==> src/rtl/fetch_unit.sv <==
// fetch_unit: owns the PC, fetches from a combinational instruction memory,
// buffers {pc, instruction} pairs in a small FIFO and hands them to decode
// over a valid/ready handshake. Redirects flush the FIFO and reload the PC.
module fetch_unit #(
  parameter logic [63:0] RESET_PC   = 64'h0,
  parameter int unsigned FIFO_DEPTH = 4
) (
  input  logic        clk,
  input  logic        rst,
  output logic [63:0] imem_pc,
  input  logic [31:0] imem_instruction,
  input  logic        redirect_valid,
  input  logic [63:0] redirect_pc,
  output logic        out_valid,
  input  logic        out_ready,
  output logic [63:0] out_pc,
  output logic [31:0] out_instruction
);

  localparam int unsigned PW = $clog2(FIFO_DEPTH);
  localparam int unsigned CW = PW + 1;

  logic [63:0]   r_pc;
  logic [95:0]   r_mem [FIFO_DEPTH];
  logic [PW-1:0] r_rptr;
  logic [PW-1:0] r_wptr;
  logic [CW-1:0] r_count;

  logic          w_pop;
  logic          w_push;
  logic [95:0]   w_head;

  // Handshake decode: push only when there is room or a slot frees this cycle.
  always_comb begin
    w_pop  = out_valid && out_ready;
    w_push = !redirect_valid && ((r_count < CW'(FIFO_DEPTH)) || w_pop);
  end

  // PC register: reset, redirect (word aligned), or advance on a successful push.
  always_ff @(posedge clk) begin
    if (rst) begin
      r_pc <= RESET_PC;
    end else if (redirect_valid) begin
      r_pc <= {redirect_pc[63:2], 2'b00};
    end else if (w_push) begin
      r_pc <= r_pc + 64'd4;
    end
  end

  // FIFO storage write; contents need no reset since count gates visibility.
  always_ff @(posedge clk) begin
    if (w_push) begin
      r_mem[r_wptr] <= {r_pc, imem_instruction};
    end
  end

  // Pointers and occupancy; reset and redirect both empty the FIFO.
  always_ff @(posedge clk) begin
    if (rst || redirect_valid) begin
      r_rptr  <= '0;
      r_wptr  <= '0;
      r_count <= '0;
    end else begin
      if (w_push) begin
        r_wptr <= r_wptr + PW'(1);
      end
      if (w_pop) begin
        r_rptr <= r_rptr + PW'(1);
      end
      case ({w_push, w_pop})
        2'b10:   r_count <= r_count + CW'(1);
        2'b01:   r_count <= r_count - CW'(1);
        default: r_count <= r_count;
      endcase
    end
  end

  // Outputs: head entry read combinationally from storage.
  always_comb begin
    w_head          = r_mem[r_rptr];
    imem_pc         = r_pc;
    out_valid       = (r_count != '0);
    out_pc          = w_head[95:32];
    out_instruction = w_head[31:0];
  end

endmodule

==> config.mk <==
export PLATFORM = asap7
export DESIGN_NAME = fetch_unit
export DESIGN_NICKNAME = d
export VERILOG_FILES = /design/src/rtl/fetch_unit.sv
export SDC_FILE = /design/constraint.sdc
export NUM_CORES = 1
export LEC_CHECK = 0
export ABC_AREA = 0
export BUFFER_PORTS_ARGS = -buffer_cell BUFx2_ASAP7_75t_R
export CAP_MARGIN = 40
export CORE_UTILIZATION = 31
export CORNER = BC
export CTS_CLUSTER_DIAMETER = 10
export DETAILED_ROUTE_END_ITERATION = 10
export SLEW_MARGIN = 30
export SYNTH_ARGS = -nofsm -noshare
export SYNTH_HDL_FRONTEND = slang
export SYNTH_SLANG_ARGS = --single-unit
==> constraint.sdc <==
# times in ps, capacitances in fF
create_clock -name clk -period 310 [get_ports clk]
set_input_delay 62 -clock clk [delete_from_list [all_inputs] [get_ports clk]]
set_output_delay 62 -clock clk [all_outputs]
set_load 5 [all_outputs]
==> results.json <==
{
  "synth.most_common_cell": "DFFHQNx1",
  "dpl.hpwl_um": 5400,
  "die_h_um": 33.8,
  "cts_buffers": 30,
  "num_vias": 23370,
  "crit_slowest_cell": "DFFHQNx3",
  "cp.arrival_ps": 268,
  "critPathTopFamily": "buffers and inverters",
  "cts_tree": "built",
  "fp.dieArea_um2": 1150,
  "powerDensity_nw_per_um2": 17800,
  "io_pins": 261,
  "layout-drive-gt1-share_pct": 35.5,
  "p_clk_share_pct": 30.6,
  "clockBufferDepth": 3,
  "hold_class": "input pin to flop",
  "cts-root-buf": "BUFx8",
  "n_antenna_cell": 0,
  "worstMarginPinSlew_ps": 173,
  "finalWeightedCongestion": 0.547,
  "p_comb_share_pct": 22.3,
  "reg2reg_slack_ps": 21,
  "synth.top_cell.area_share_pct": 41.5,
  "regToRegStartpoint": "imem_pc[5]",
  "slew_viol_final": 0,
  "violations": "negative setup slack",
  "status": "complete, but fails checks",
  "p_seq_share_pct": 47.1,
  "period_share_pct": 106,
  "hold_violations": 0,
  "synth.yosys.seq_area_share_pct": 41.5,
  "syn-cell-area_um2": 314,
  "ys_ff_latch": 447,
  "hold-worst-slack_ps": 6.40,
  "p_sw_share_pct": 29.0,
  "r2r-end": "imem_pc[60]",
  "cp-start-kind": "flop",
  "grt_pass1_vias": 20034,
  "ant_nets": 0,
  "core.rowCount": 117,
  "synth_top_flop_cell": "DFFHQNx1",
  "worstSetupEndpoint": "out_pc[30]",
  "cts.htree.levels": 1,
  "setup_slack_ps": -19.8,
  "grt_pass1_wl_um": 11700,
  "clock_skew_ps": 9.64,
  "cts.sinks": 447,
  "fin_area_um2": 365,
  "routed_wl_um": 8340,
  "reg2regPathDepth": 6,
  "setup_viol": 93,
  "cpPeakStageDelay_ps": 54,
  "grt_max_degree": 65,
  "post-route-drc-count": 0,
  "first_iter_violations": 407,
  "fin_total_pwr_uw": 6510,
  "fillers": 4853,
  "first_pass_iters": 4,
  "critical_path_class": "flop to output port",
  "syn_inst": 2569,
  "clkTransAtPathRegs_ps": 16,
  "synth_common_cells": "DFFHQNx1 (447), AO21x1 (349), NAND2x1 (311)",
  "worstPathMaxFanout": 7,
  "path_buf_inv": 4,
  "yosysTopAreaCell": "DFFHQNx1",
  "layout.nets": 2911,
  "p_sw_uw": 1890,
  "power.internal_uw": 4630,
  "clock_latency_ps": 80,
  "crit_required_ps": 248,
  "cp_cell_sequence": "BUFx6f, BUFx12f, BUFx16f, NAND2x1, OA211x2, AO21x1, BUFx3",
  "finalCriticalPeriod_ps": 330,
  "core_area_um2": 1000,
  "yosysWarningCount": 1,
  "port_buffers": 254,
  "synth.area.top_cells": "DFFHQNx1 (41%), AO21x1 (9.7%), OA21x2 (8.7%)",
  "rsz0062_at_grt": "yes",
  "relSlewSlack_pct": 45.9,
  "initial_core_util_pct": 31.3,
  "maxCapViolations": 0,
  "dp_slack_ps": 24.0,
  "synthArstFlopShare_pct": 0,
  "grt-ovfl-total": 0,
  "area_delta_synth_final_pct": 16.2,
  "p_leak_uw": 0.246,
  "wl_per_cell_um": 2.67,
  "postPlaceCellArea_um2": 335,
  "grt_use_total_pct": 8.04,
  "dieWidth_um": 33.8,
  "fmaxAchievable_mhz": 3030,
  "crit_cells": 7,
  "peakVddDrop_uv": 6850,
  "vias_per_cell": 7.48,
  "endpoint_kind": "output port",
  "syn_avg_cell_area_um2": 0.122,
  "synth_cell_types": 34
}
power by group through the flow:
stage / combinational, uW / clock (uW) / sequential [uW]
after global placement: 1400 / 0 / 3130
after detailed placement: 1400 / 0 / 3130
after floorplan: 1180 / 0 / 3100
after CTS: 1440 / 2020 / 3060
final: 1450 / 2000 / 3060
after global routing: 1520 / 2080 / 3080
layout by cell type (no fill, tap or decap), drive strengths merged, types with 14 or more instances in the layout:
master / Yosys / layout
AO22: 19 / 19
INV: 263 / 271
OA211: 114 / 114
AND2: 81 / 81
NAND2: 311 / 311
OR3: 123 / 123
AND3: 14 / 14
OR4: 46 / 46
OA21: 269 / 269
AO32: 18 / 18
AO21: 349 / 349
OR2: 15 / 15
NOR2: 198 / 198
BUF: 223 / 468
DFFHQN: 447 / 447
OR5: 17 / 17
metal layers:
metal / up-vias / track usage (%) / wire (um)
M7: - / 0 / 0
M6: 0 / 0 / 0
M5: 2 / 1.43 / 205
M4: 171 / 1.85 / 725
M3: 1190 / 15.4 / 3820
M2: 13004 / 20.6 / 3590
M1: 9003 / - / -
worst min-delay path by stage:
stage               startpoint            to  slack, ps  depth (start not counted)
2_1_floorplan     r_mem[3][10]  r_mem[3][10]         44                          2
4_1_cts        redirect_pc[12]   imem_pc[12]        0.5                          2
3_3_place_gp      r_mem[3][24]  r_mem[3][24]         45                          2
5_1_grt        redirect_pc[19]   imem_pc[19]          2                          3
6_report       redirect_pc[10]   imem_pc[10]          6                          4
3_5_place_dp       r_mem[3][7]   r_mem[3][7]         45                          2
stage by stage:
| step | utilization (%) | TNS (ps) | cells |
|---|---|---|---|
| finish | 36.4 | -1082 | 3126 |
| global route | 36.4 | -2034 | 3126 |
| CTS | 35.4 | -1116 | 3090 |
| detailed placement | 33.4 | 0 | 2988 |
| global placement | 33.4 | 0 | 2988 |
| floorplan | - | 0 | 2572 |
tightest hold or removal path, stage by stage:
cell and delay (ps):
BUFx2 12, NAND2x1 7, OA21x2 13, NOR2x1 6
sequential cells by signal, indices dropped and copies added, names as in the netlist, named ones only:
name,cells
imem_pc,62
r_count,3
r_rptr,2
r_mem,376
r_wptr,2
layout make-up:
cell class	instances	area (um^2)	area share (%)
clock buffer	38	10.7	2.94
timing repair buffer	430	43.1	11.8
tie	4	0.175	0.0479
inverter	263	11.5	3.15
sequential	447	130	35.7
tap	293	8.54	2.34
clock inverter	16	3.78	1.03
multi-input combinational	1635	157	43.0
cells by family after synthesis:
logic type      synth area share, %
buf+inv                        8.89
other cells                  0.0139
compound gates                 25.5
flops                          41.5
xor+xnor                      0.765
simple gates                   23.3
repair_timing:
item	in CTS	in global routing
pin swaps	9	7
setup endpoints to repair	92	94
setup buffers	0	15
cloned	7	22
hold endpoints to repair	73	0
hold buffers	41	0
gates resized for setup	89	134
Power figures use the tool's default switching activity.
